==> src/rtl/dpram_port_arbiter.sv <==
// rtl/dpram_port_arbiter.sv - round-robin / lockable arbiter sharing one DPRAM port between two requesters
//
// Shares a single block-RAM port between requester 0 (CPU load/store) and
// requester 1 (VGA/IO fetch). One access is granted per cycle. With both
// requesting and no owner, the requester that was not granted last wins.
// A granted access with lockx=1 reserves the port for requester x until it
// issues an access with lockx=0, or until it drops both req and lock.
//
// Ports
//   clk, rst_n             clock shared with the RAM; asynchronous active-low reset
//   reqx, wex, lockx       request, write (1) / read (0), keep ownership after this access
//   addrx, wdatax          word address and write data of requester x
//   gntx                   combinational grant; the access is taken at the next clk edge
//   rvalidx                registered; rdata carries read data for requester x
//   rdata                  passthrough of ram_q
//   ram_we/addr/wdata      RAM port controls; ram_addr holds its value while idle
//   ram_q                  RAM registered read data, valid one cycle after the address
module dpram_port_arbiter #(
  parameter int AW = 10,
  parameter int DW = 16
) (
  input  logic          clk,
  input  logic          rst_n,
  input  logic          req0,
  input  logic          we0,
  input  logic          lock0,
  input  logic [AW-1:0] addr0,
  input  logic [DW-1:0] wdata0,
  input  logic          req1,
  input  logic          we1,
  input  logic          lock1,
  input  logic [AW-1:0] addr1,
  input  logic [DW-1:0] wdata1,
  output logic          gnt0,
  output logic          gnt1,
  output logic          rvalid0,
  output logic          rvalid1,
  output logic [DW-1:0] rdata,
  output logic          ram_we,
  output logic [AW-1:0] ram_addr,
  output logic [DW-1:0] ram_wdata,
  input  logic [DW-1:0] ram_q
);

  typedef enum logic [1:0] {
    OWN_FREE = 2'd0,
    OWN_0    = 2'd1,
    OWN_1    = 2'd2
  } own_e;

  own_e          own_q, own_d;
  logic          last_q, last_d;
  logic          pend0_q, pend0_d;
  logic          pend1_q, pend1_d;
  logic [AW-1:0] ram_addr_q, ram_addr_d;

  // Grant decode. In FREE a tie goes to whoever was not granted last
  // (last_q=1 means requester 1 went last, so requester 0 wins).
  always_comb begin
    gnt0 = 1'b0;
    gnt1 = 1'b0;
    case (own_q)
      OWN_0: gnt0 = req0;
      OWN_1: gnt1 = req1;
      default: begin
        if (req0 && req1) begin
          gnt0 = last_q;
          gnt1 = !last_q;
        end else begin
          gnt0 = req0;
          gnt1 = req1;
        end
      end
    endcase
  end

  // Ownership / round-robin state. A granted access decides ownership from
  // its own lock bit; an owner that drops both req and lock releases the
  // port so an abandoned lock cannot starve the other requester.
  always_comb begin
    own_d  = own_q;
    last_d = last_q;
    if (gnt0) begin
      own_d  = lock0 ? OWN_0 : OWN_FREE;
      last_d = 1'b0;
    end else if (gnt1) begin
      own_d  = lock1 ? OWN_1 : OWN_FREE;
      last_d = 1'b1;
    end else if ((own_q == OWN_0) && !req0 && !lock0) begin
      own_d = OWN_FREE;
    end else if ((own_q == OWN_1) && !req1 && !lock1) begin
      own_d = OWN_FREE;
    end
  end

  // RAM port mux. The RAM samples ram_addr at the grant edge, so the
  // granted address is passed straight through; while idle the previous
  // address is held to avoid needless toggling on the RAM address bus.
  always_comb begin
    ram_we     = 1'b0;
    ram_wdata  = '0;
    ram_addr   = ram_addr_q;
    if (gnt0) begin
      ram_we    = we0;
      ram_wdata = wdata0;
      ram_addr  = addr0;
    end else if (gnt1) begin
      ram_we    = we1;
      ram_wdata = wdata1;
      ram_addr  = addr1;
    end
    ram_addr_d = ram_addr;
  end

  // A granted read returns on ram_q one cycle later; tag it to its requester.
  always_comb begin
    pend0_d = gnt0 && !we0;
    pend1_d = gnt1 && !we1;
  end

  assign rvalid0 = pend0_q;
  assign rvalid1 = pend1_q;
  assign rdata   = ram_q;

  always_ff @(posedge clk or negedge rst_n) begin
    if (!rst_n) begin
      own_q      <= OWN_FREE;
      last_q     <= 1'b1;
      pend0_q    <= 1'b0;
      pend1_q    <= 1'b0;
      ram_addr_q <= '0;
    end else begin
      own_q      <= own_d;
      last_q     <= last_d;
      pend0_q    <= pend0_d;
      pend1_q    <= pend1_d;
      ram_addr_q <= ram_addr_d;
    end
  end

endmodule

==> config.mk <==
export PLATFORM = asap7
export DESIGN_NAME = dpram_port_arbiter
export DESIGN_NICKNAME = d
export VERILOG_FILES = /design/src/rtl/dpram_port_arbiter.sv
export SDC_FILE = /design/constraint.sdc
export NUM_CORES = 1
export LEC_CHECK = 0
export BUFFER_PORTS_ARGS = -buffer_cell BUFx3_ASAP7_75t_R
export CAP_MARGIN = 0
export CELL_PAD_IN_SITES_DETAIL_PLACEMENT = 1
export CELL_PAD_IN_SITES_GLOBAL_PLACEMENT = 1
export CORE_MARGIN = 1
export CORE_UTILIZATION = 30
export CORNER = BC
export CTS_CLUSTER_SIZE = 8
export DETAILED_ROUTE_END_ITERATION = 8
export PLACE_DENSITY = 0.83
export SETUP_SLACK_MARGIN = 2.0
export SLEW_MARGIN = 10
export SYNTH_ARGS = -nofsm -noshare
export SYNTH_HDL_FRONTEND = slang
export SYNTH_SLANG_ARGS = --single-unit
==> constraint.sdc <==
# times in ps, capacitances in fF
create_clock -name clk -period 236 [get_ports clk]
set_clock_uncertainty 10 [all_clocks]
set_input_delay 11.8 -clock clk [delete_from_list [all_inputs] [get_ports clk]]
set_output_delay 11.8 -clock clk [all_outputs]
set_load 2 [all_outputs]
# Word level (Yosys, flattened, before mapping)
# Index checks and enable logic that the tools add are counted.
# Widths: inputs -> output; s select.
# op_classes
addsub	0
mul	0
n_div	0
magnitude_cmp	0
n_eq_ne	2
shifts	0
n_mux	18
bitwise_logic	0
n_reduce_logical	16
# ops
op	count
$mux 16	2
$mux 10	2
$mux 2	5
$logic_and 1x1->1	7
$logic_not 1->1	7
$mux 1	7
$pmux 1 s2	2
$reduce_bool 4->1	1
$eq 2x1->1 const B	1
$eq 2x2->1 const B	1
$reduce_bool 2->1	1
# totals
regBits	15
latchBits	0
ramBits	0
romBits	0
input_bits	76
output_inout_bits	47
wordCells	41
n_memories	0

# Depth between registers and ports, before layout
# Gate-level depths: netlist of run 1.
# depth
ltp_word	7
ltp_mapped	7
mapped_depth_nobuf	5

# Least setup slack after synthesis of run 1
# Ideal clock, no wire load.
# synth_timing
path_type	register -> register
from	reg own_q[0]
to	reg ram_addr_q[2]
setup_time_ps	15.2
arrival_ps	165.5
required_time_ps	210.8
setup_slack_ps	45.3
path_stages_with_launch	6
n_path_buf	1
period_less_slack_ps	190.7
cell_sequence	DFFASRHQNx1 INVx1 AO221x1 BUFx6f AND3x1 OA31x2
# synth_via
elab_chain_cells	4
word_cells_on_any_way	6
classes_between	eq/ne: 2; mux: 4
# synth_rtl
element	line_no	rtl
start: declaration	51	own_e own_q, own_d;
start signal: assignment	133	own_q <= own_d;
$eq 2x2->1 / $eq 2x1->1 (equally long branches)	62	case (own_q)
$pmux 1 s2	62	
$mux 10	107	end else if (gnt1) begin
$mux 10 *	103	if (gnt0) begin
named net ram_addr[2]	40	output logic [AW-1:0] ram_addr,
end signal: assignment	137	ram_addr_q <= ram_addr_d;
end: declaration	55	logic [AW-1:0] ram_addr_q, ram_addr_d;
# The timed path passes the listed nets; every way through them passes the cells marked *.
# A chain may end at the register's enable or synchronous reset.

# Worst setup path after layout of run 1
# layout_timing
from	reg own_q[0]
to	out ram_addr[6]
# layout_via
elab_chain_cells	4
word_cells_on_any_way	6
classes_between	eq/ne: 2; mux: 4
# layout_rtl
element	line_no
$eq 2x2->1 / $eq 2x1->1 (equally long branches)	62
$pmux 1 s2	62
$mux 10	107
$mux 10 *	103
end: declaration	40
# Mark *: on every way between the ends. The rest lies on a longest branch, timed or not.

==> key figures, run 1 <==
Min path
  • Min-delay src: addr0[4]
  • HP Class: primary input to flop

Die
  • DIE HEIGHT: 10.1 um
  • Num rows: 29
  • CORE AREA: 63.4 sq um
  • Starting Density: 31.3%
  • I/O pin count: 123
  • Die area: 103 sq um
  • Die width: 10.1 um

Worst setup path
  • Slowest CP cell: DFFASRHQNx1
  • Crit path capture type: output port
  • Crit-path cells: AND3x4 > AO211x2 > INVx3 > AND2x2 > AO31x2 > BUFx3
  • Worst path bufs/invs: 2
  • Critical path required time: 214 ps
  • CP startpoint kind: flop
  • Crit path from: own_q[0]
  • Top delay family on crit path: flip-flops
  • Crit Path Category: flop to output port
  • Reg-to-Reg Start: last_q
  • WP data arrival: 210 ps
  • Max incr delay on CP: 56 ps
  • CP Max Fanout: 5

Cells and area
  • Commonest cells after routing, fill and taps aside: BUFx3, BUFx2, DFFASRHQNx1, TIEHIx1, AO22x1
  • Share of layout cells above drive strength 1: 70.9%
  • Diode count: 0
  • Nets: 345
  • Area Growth Syn to Fin: 61.5%
  • Multi-input logic area: 11.6 sq um
  • Commonest non-fill, non-tap cell in the layout: BUFx3
  • Final Util: 50.5%
  • Fill count: 473
  • Register Area: 5.69 sq um

Synthesis
  • Post-synth top area share: 28.7%
  • Cells after Synth: 139
  • Synth cell types: 26
  • Syn Area/Cell: 0.143 sq um
  • Xor/xnor share of the synthesized area: 0%
  • Top cells by area, synth: DFFASRHQNx1, AO31x2, AO22x1
  • Post-synthesis simple-gate area fraction: 18.7%
  • Mapped Area: 19.8 sq um
  • Adder-cell area share of the yosys netlist: 0%
  • Synth area leader: DFFASRHQNx1
  • Yosys Warn Count: 1
  • Seq/Total Area, Yosys: 28.7%
  • Largest family of logic cells by synthesized area: compound AO/OA/AOI/OAI gates
  • #FFs+latches synth: 15
  • Compound-cell area share of the yosys netlist: 37.6%

Power and ir drop
  • Clock share of power: 11.3%
  • Pint: 0.438 mW
  • Max VDD drop: 4.05 mV
  • Net switching power: 0.263 mW
  • Leak: 17.5 nW
  • Combinational share of power: 65.6%
  • P per Cell Area: 21900 nW/um^2
  • Seq pwr share: 23.1%
  • Switching Share: 37.5%

Route
  • Routed WL: 632 um
  • Routed Antenna Nets: 0
  • Wire length per cell: 1.94 um
  • WL M4: 60 um
  • DR vias/cell: 5.95
  • DR WL M3: 298 um
  • Pre-antenna DRT Iters: 3
  • Total number of vias: 1940
  • Remaining DRCs: 0
  • Drt initial violations: 40
  • Wl on M2: 203 um

Clock tree
  • CTS Buffer Depth: 2
  • CTS sink cnt: 15
  • Num CTS Buffers: 3
  • H-Tree Level Count: 1
  • Reg clk slew, reported paths: 22 ps
  • Clk root buf: BUFx2
  • Later-pin clock latency in the skew report: 32 ps
  • CTS tree: done

Timing
  • Slew Limit Fails: 0
  • Final hold vios: 0
  • Peak Freq: 4310 MHz
  • Setup Viol. Count Final: 0
  • Fin crit period: 232 ps
  • Setup_tns: 0 ps
  • Final worst path period share: 98.3%
  • RSZ-0062 raised after global routing: true
  • Max-slew headroom: 83.7%
  • Hold WS: 0.787 ps
  • Worst-Margin Slew: 52.2 ps

Place
  • DP HPWL: 450 um
  • I/O Buffers: 90
  • Gp weighted congestion: 0.534

Run
  • Maxcap violations: 0

Global route
  • First-pass GRT wire length: 926 um
  • Remaining global-route overflow: 0
  • GRT Util Overall: 7.23%
  • Pin count of the biggest net entering global routing: 16
  • Vias in the first global route: 2009

Status
  • Status: complete, no violations
==> cells by family (layout without fill, tap and decap cells) <==
family,count (synthesis),in the layout
flops,15,15
simple gates,35,36
other cells,1,15
buf+inv,37,149
compound gates,51,53
==> layout make-up <==
type / count / share of cell area, %
Multi-Input combinational cell: 89 / 36.3
Sequential cell: 15 / 17.8
Tie cell: 15 / 2.05
Clock buffer: 4 / 1.41
Timing Repair inverter: 2 / 0.410
Timing Repair Buffer: 131 / 34.9
Inverter: 12 / 1.91
Tap cell: 58 / 5.28
==> synthesized netlist by cell type (all sizes together) <==
library cell / number
DFFASRHQN: 15
AND3: 4
AO31: 8
AO21: 12
OR3: 1
INV: 12
TIEHI: 1
BUF: 25
OA211: 3
OA31: 4
OR2: 10
AO211: 1
OA21: 2
NOR2: 2
NAND3: 7
AND2: 10
AO221: 3
AND4: 1
AO22: 18
==> power by group through the flow <==
stage               Sequential, mW  Combinational, mW  Clock [mW]
global route                 0.164              0.477      0.0823
detailed placement           0.171              0.393           0
CTS                          0.162              0.440      0.0795
finish                       0.162              0.460      0.0794
floorplan                    0.166              0.275           0
global placement             0.170              0.389           0
==> worst reg2reg max path: cells and delay by family (launching register included) <==
kind | cells | stage delay [ps]
AO/OA/AOI/OAI | 3 | 76
buffers and inverters | 3 | 45
flip-flops | 1 | 50
==> state kept, by name, indices dropped and copies added (netlist names) <==
signal,flops
rvalid1,1
rvalid0,1
own_q,2
ram_addr_q,10
last_q,1
==> per-stage QoR <==
| stage | total power, mW | std cells | instance area [sq um] | worst slack [ps] |
|---|---|---|---|---|
| final | 0.701 | 326 | 32.0 | 4.11 |
| after global routing | 0.723 | 326 | 32.0 | 0.0165 |
| after CTS | 0.681 | 320 | 31.3 | 1.91 |
| after detailed placement | 0.563 | 279 | 27.9 | 13.6 |
| after global placement | 0.559 | 279 | 27.9 | 19.9 |
| after floorplan | 0.441 | 153 | 20.4 | 45.3 |
==> path summary, 6_finish.rpt <==
check	endpoint	slack (ps)	cells past startpoint
hold / removal	ram_addr_q[4]	0.8	4
hold reg to reg	ram_addr_q[5]	41	2
setup reg to reg	own_q[1]	45	6
setup / recovery	ram_addr[6]	4	6
min in group asynchronous	ram_addr_q[8]	5	4
max in group asynchronous	last_q	183	4
==> per-layer routing <==
metal | part of all wire [%] | global-route usage (%) | vias to the layer above
M4 | 9.5 | 2.88 | 89
M3 | 47 | 15.0 | 138
M2 | 32 | 13.2 | 972
M6 | 0.32 | 0.392 | 0
M5 | 11 | 4.06 | 8
M1 | - | - | 733
M7 | 0 | 0 | -
==> what timing repair did <==
item / in CTS / in global routing
endpoints found under the hold margin: 29 / 0
cloned: 2 / 3
pin swaps: 1 / 3
gates resized for setup: 5 / 5
setup endpoints to repair: 27 / 24
hold buffers: 28 / 0
setup buffers: 7 / 3
Power figures use the tool's default switching activity.
==> run 2, diff against run 1 <==
--- a/config.mk
+++ b/config.mk
@@ -14,8 +14,10 @@
 export CORNER = BC
 export CTS_CLUSTER_SIZE = 8
 export DETAILED_ROUTE_END_ITERATION = 8
-export PLACE_DENSITY = 0.83
+export GPL_ROUTABILITY_DRIVEN = 0
+export PLACE_DENSITY_LB_ADDON = 0.1
 export SETUP_SLACK_MARGIN = 2.0
+export SKIP_LAST_GASP = 1
 export SLEW_MARGIN = 10
 export SYNTH_ARGS = -nofsm -noshare
 export SYNTH_HDL_FRONTEND = slang
==> key figures, run 2 (synthesis results as in run 1) <==
Status
  • Status: complete, no violations

Min path
  • Hold Path End: own_q[0]
  • HP Class: primary input to flop
  • Min-delay src: lock0
  • Hold depth: 4

Clock tree
  • Clk root buf: BUFx2
  • CTS tree: done
  • Later-pin clock latency in the skew report: 32 ps
  • Num CTS Buffers: 3
  • H-Tree Level Count: 1
  • CTS sink cnt: 15
  • CTS Buffer Depth: 2
  • Reg clk slew, reported paths: 20 ps

Power and ir drop
  • Clock share of power: 11.7%
  • Leak: 17.3 nW
  • P per Cell Area: 21300 nW/um^2
  • Pint: 0.424 mW
  • Seq pwr share: 24.4%
  • Switching Share: 37.2%
  • Combinational share of power: 63.9%
  • Max VDD drop: 4.01 mV
  • Net switching power: 0.251 mW

Cells and area
  • Most flop-heavy register: ram_addr_q
  • Biggest regs: ram_addr_q x10, own_q x2
  • Commonest non-fill, non-tap cell in the layout: BUFx3
  • Commonest cells after routing, fill and taps aside: BUFx3, BUFx2, DFFASRHQNx1, TIEHIx1
  • Area Growth Syn to Fin: 59.6%
  • Diode count: 0
  • Fin cells: 325
  • Share of layout cells above drive strength 1: 70.8%
  • Max FFs per register: 10
  • Nets: 344

Route
  • DR WL M3: 285 um
  • Wire length per cell: 1.84 um
  • Remaining DRCs: 0
  • WL M4: 37 um
  • Routed WL: 598 um
  • Drt initial violations: 22
  • Total number of vias: 1882
  • Pre-antenna DRT Iters: 2
  • DR vias/cell: 5.79
  • Routed Antenna Nets: 0
  • Wl on M2: 182 um

Worst setup path
  • Crit path capture type: output port
  • Crit-path cells: AND3x4 > AO211x2 > INVx5 > AND2x2 > AO31x2 > BUFx3
  • R2r worst-path depth: 5
  • Reg-to-Reg Start: last_q
  • Top delay family on crit path: flip-flops
  • Worst path bufs/invs: 2
  • Reg-to-Reg End: ram_addr_q[0]
  • CP startpoint kind: flop
  • Crit path from: last_q
  • WP data arrival: 212 ps
  • Crit Path Category: flop to output port
  • CP Max Fanout: 12
  • R2r setup slk: 49 ps
  • Max incr delay on CP: 58 ps
  • Slowest CP cell: DFFASRHQNx1
  • Critical path required time: 214 ps

Global route
  • First-pass GRT wire length: 898 um
  • Vias in the first global route: 2054
  • Remaining global-route overflow: 0
  • Pin count of the biggest net entering global routing: 21
  • GRT Util Overall: 7.07%

Die
  • Starting Density: 31.3%
  • DIE HEIGHT: 10.1 um
  • I/O pin count: 123
  • Die area: 103 sq um
  • Num rows: 29
  • Die width: 10.1 um
  • CORE AREA: 63.4 sq um

Timing
  • Fin crit period: 234 ps
  • RSZ-0062 raised after global routing: true
  • Peak Freq: 4270 MHz
  • Final hold vios: 0
  • Final worst path period share: 99.2%
  • Setup Viol. Count Final: 0
  • Slew Limit Fails: 0
  • Max-slew headroom: 83.5%
  • Setup_tns: 0 ps
  • Worst-Margin Slew: 52.9 ps

Place
  • DP HPWL: 475 um
  • Placed Cells incl. Taps: 279
  • I/O Buffers: 90

Run
  • Maxcap violations: 0
-- run 2: changes by cell type in the layout (fill, tap and decap cells not counted) --
| cell | delta |
|---|---|
| AO21x1 | +1 |
| BUFx6f | -2 |
| OR3x1 | -1 |
| BUFx2 | +3 |
| INVx3 | -1 |
| BUFx3 | +1 |
| AO21x2 | -1 |
| AO211x2 | -1 |
-- run 2: repair_timing --
action                                 CTS  global route
pin swaps                                2             0
resized for setup                        4             0
setup buffers                            9             0
endpoints found under the hold margin   30             0
hold buffers                            31             0
setup endpoints to repair               27            24
gates cloned                             1             1
-- run 2: how the worst max path moves through the flow --
stage | to | slack (ps) | depth (start not counted)
floorplan | ram_addr_q[2] | 45 | 5
global placement | ram_addr[9] | 22 | 6
detailed placement | ram_addr[8] | 21 | 6
CTS | ram_addr[8] | 2 | 6
global route | ram_addr[8] | -6 | 6
finish | ram_addr[9] | 2 | 6
-- run 2: power by group through the flow --
stage          Combinational [mW]  Sequential (mW)  Clock [mW]
6_report                    0.432            0.165      0.0790
5_1_grt                     0.451            0.167      0.0842
4_1_cts                     0.432            0.165      0.0809
3_5_place_dp                0.391            0.170           0
3_3_place_gp                0.387            0.170           0
2_1_floorplan               0.275            0.166           0
-- run 2: per-stage QoR --
| stage | util, % | area, sq um | power, mW | hold slack (ps) | setup WS [ps] |
|---|---|---|---|---|---|
| floorplan | - | 20.4 | 0.441 | -24.0 | 45.3 |
| global placement | 44.0 | 27.9 | 0.557 | 5.39 | 22.1 |
| detailed placement | 44.0 | 27.9 | 0.561 | 5.45 | 20.8 |
| CTS | 49.7 | 31.5 | 0.678 | 2.21 | 1.91 |
| global route | 49.9 | 31.6 | 0.702 | 2.23 | -6.19 |
| finish | 49.9 | 31.6 | 0.675 | 3.57 | 1.79 |
-- run 2: layout make-up --
| class | instances | area (sq um) |
|---|---|---|
| Timing Repair Buffer | 133 | 11.2 |
| Inverter | 12 | 0.612 |
| Multi-Input combinational cell | 87 | 11.3 |
| Tap cell | 58 | 1.69 |
| Sequential cell | 15 | 5.69 |
| Tie cell | 15 | 0.656 |
| Timing Repair inverter | 1 | 0.0583 |
| Fill cell | 463 | 31.8 |
| Clock buffer | 4 | 0.452 |
-- run 2: per-layer routing --
layer | global-route usage [%] | vias to the layer above
M1 | - | 726
M2 | 11.6 | 927
M3 | 14.8 | 113
M4 | 2.76 | 110
M5 | 5.54 | 6
M6 | 0.0653 | 0
M7 | 0 | -
-- run 2: tightest hold or removal path: stages --
cell,delay (ps)
BUFx2,10
BUFx3,11
BUFx2,12
AO21x1,14
==> run 3, diff against run 2 <==
--- a/config.mk
+++ b/config.mk
@@ -16,7 +16,6 @@
 export DETAILED_ROUTE_END_ITERATION = 8
 export GPL_ROUTABILITY_DRIVEN = 0
 export PLACE_DENSITY_LB_ADDON = 0.1
-export SETUP_SLACK_MARGIN = 2.0
 export SKIP_LAST_GASP = 1
 export SLEW_MARGIN = 10
 export SYNTH_ARGS = -nofsm -noshare
==> key figures, run 3 (synthesis results as in run 1) <==
Route
  • Wire length per cell: 1.83 um
  • Drt initial violations: 27
  • Wl on M2: 177 um
  • Total number of vias: 1877
  • Routed WL: 594 um
  • DR WL M3: 280 um
  • Remaining DRCs: 0
  • WL M4: 40 um
  • Pre-antenna DRT Iters: 3
  • DR vias/cell: 5.78
  • Routed Antenna Nets: 0

Place
  • Placed Cells incl. Taps: 279
  • DP HPWL: 475 um
  • I/O Buffers: 90
  • Placement Cell Area: 27.9 sq um

Worst setup path
  • R2r worst-path depth: 5
  • Crit path capture type: output port
  • R2r setup slk: 49 ps
  • Critical path required time: 214 ps
  • Worst path bufs/invs: 2
  • Crit-path cells: AND3x4 > AO211x2 > INVx5 > AND2x2 > AO31x2 > BUFx3
  • Crit Path Category: flop to output port
  • CP Max Fanout: 12
  • Top delay family on crit path: flip-flops
  • WP data arrival: 212 ps
  • Levels on crit path: 6
  • Max incr delay on CP: 58 ps
  • Crit path from: last_q
  • Reg-to-Reg Start: last_q
  • Reg-to-Reg End: ram_addr_q[0]
  • Slowest CP cell: DFFASRHQNx1
  • CP startpoint kind: flop

Cells and area
  • Share of layout cells above drive strength 1: 70.8%
  • Commonest non-fill, non-tap cell in the layout: BUFx3
  • Area Growth Syn to Fin: 59.6%
  • Commonest cells after routing, fill and taps aside: BUFx3, BUFx2, DFFASRHQNx1, TIEHIx1
  • Final Util: 49.9%
  • Nets: 344
  • Most flop-heavy register: ram_addr_q
  • Diode count: 0
  • Max FFs per register: 10
  • Fin cells: 325
  • Biggest regs: ram_addr_q x10, own_q x2
  • Design Area, Final: 31.6 sq um
  • Fill count: 461

Min path
  • HP Class: primary input to flop
  • Min-delay src: lock0
  • Hold Path End: own_q[0]
  • Hold depth: 4

Timing
  • Slew Limit Fails: 0
  • Fin crit period: 234 ps
  • Final worst path period share: 99.2%
  • Worst-Margin Slew: 53.3 ps
  • Peak Freq: 4270 MHz
  • Setup_tns: 0 ps
  • Hold WS: 3.58 ps
  • RSZ-0062 raised after global routing: true
  • Final hold vios: 0
  • Max-slew headroom: 83.3%
  • Setup Viol. Count Final: 0

Die
  • Num rows: 29
  • Starting Density: 31.3%
  • Die width: 10.1 um
  • DIE HEIGHT: 10.1 um
  • CORE AREA: 63.4 sq um
  • Die area: 103 sq um
  • I/O pin count: 123

Clock tree
  • CTS Buffer Depth: 2
  • Clk root buf: BUFx2
  • H-Tree Level Count: 1
  • CTS sink cnt: 15
  • CTS tree: done
  • Num CTS Buffers: 3
  • Later-pin clock latency in the skew report: 32 ps
  • Reg clk slew, reported paths: 20 ps

Global route
  • Vias in the first global route: 2042
  • Pin count of the biggest net entering global routing: 21
  • Remaining global-route overflow: 0
  • GRT Util Overall: 7.00%
  • First-pass GRT wire length: 889 um

Power and ir drop
  • Leak: 17.3 nW
  • P per Cell Area: 21300 nW/um^2
  • Max VDD drop: 4.16 mV

Run
  • Maxcap violations: 0

Status
  • Status: complete, no violations
## run 3: cell counts in the layout (fill, tap and decap cells not counted)
No cell type changed its count.
## run 3: worst min-delay path, stage by stage
cell and delay [ps]:
BUFx2 10, BUFx3 11, BUFx2 12, AO21x1 14
## run 3: how the worst max path moves through the flow
stage	endpoint	slack, ps
floorplan	ram_addr_q[2]	45
global placement	ram_addr[9]	22
detailed placement	ram_addr[8]	21
CTS	ram_addr[8]	0.5
global route	ram_addr[8]	-6
finish	ram_addr[9]	2
## run 3: layout make-up
type                    instances  area (sq um)  share of cell area, %
clock buffers                   4         0.452                   1.43
repair buffers                133          11.2                   35.3
well taps                      58          1.69                   5.35
tie cells                      15         0.656                   2.07
flip-flops and latches         15          5.69                   18.0
repair inverters                1        0.0583                  0.184
multi-input cells              87          11.3                   35.7
inverters                      12         0.612                   1.94
## run 3: through the flow
stage / power (mW) / setup slack [ps]
after CTS: 0.674 / 0.501
after detailed placement: 0.561 / 20.8
after global placement: 0.557 / 22.1
final: 0.674 / 1.85
after floorplan: 0.441 / 45.3
after global routing: 0.702 / -5.92
## run 3: routing by layer
layer	share of wire, %	track usage [%]
M2	30	11.4
M3	47	14.5
M4	6.7	2.88
M5	16	5.54
M6	0	0.0653
M7	0	0
## run 3: power breakdown
group	internal (mW)	switching [mW]	total (mW)
registers	0.139	0.0254	0.165
clock network	0.0457	0.0327	0.0784
logic	0.239	0.192	0.431
total	0.424	0.250	0.674
## run 3: timing repair
action                     4_1_cts  5_1_grt
hold endpoints to repair        30        0
cloned                           1        1
setup endpoints to repair       27       24
hold buffers                    31        0
pin swaps                        1        1
gates resized for setup          4        0
setup buffers                    7        2
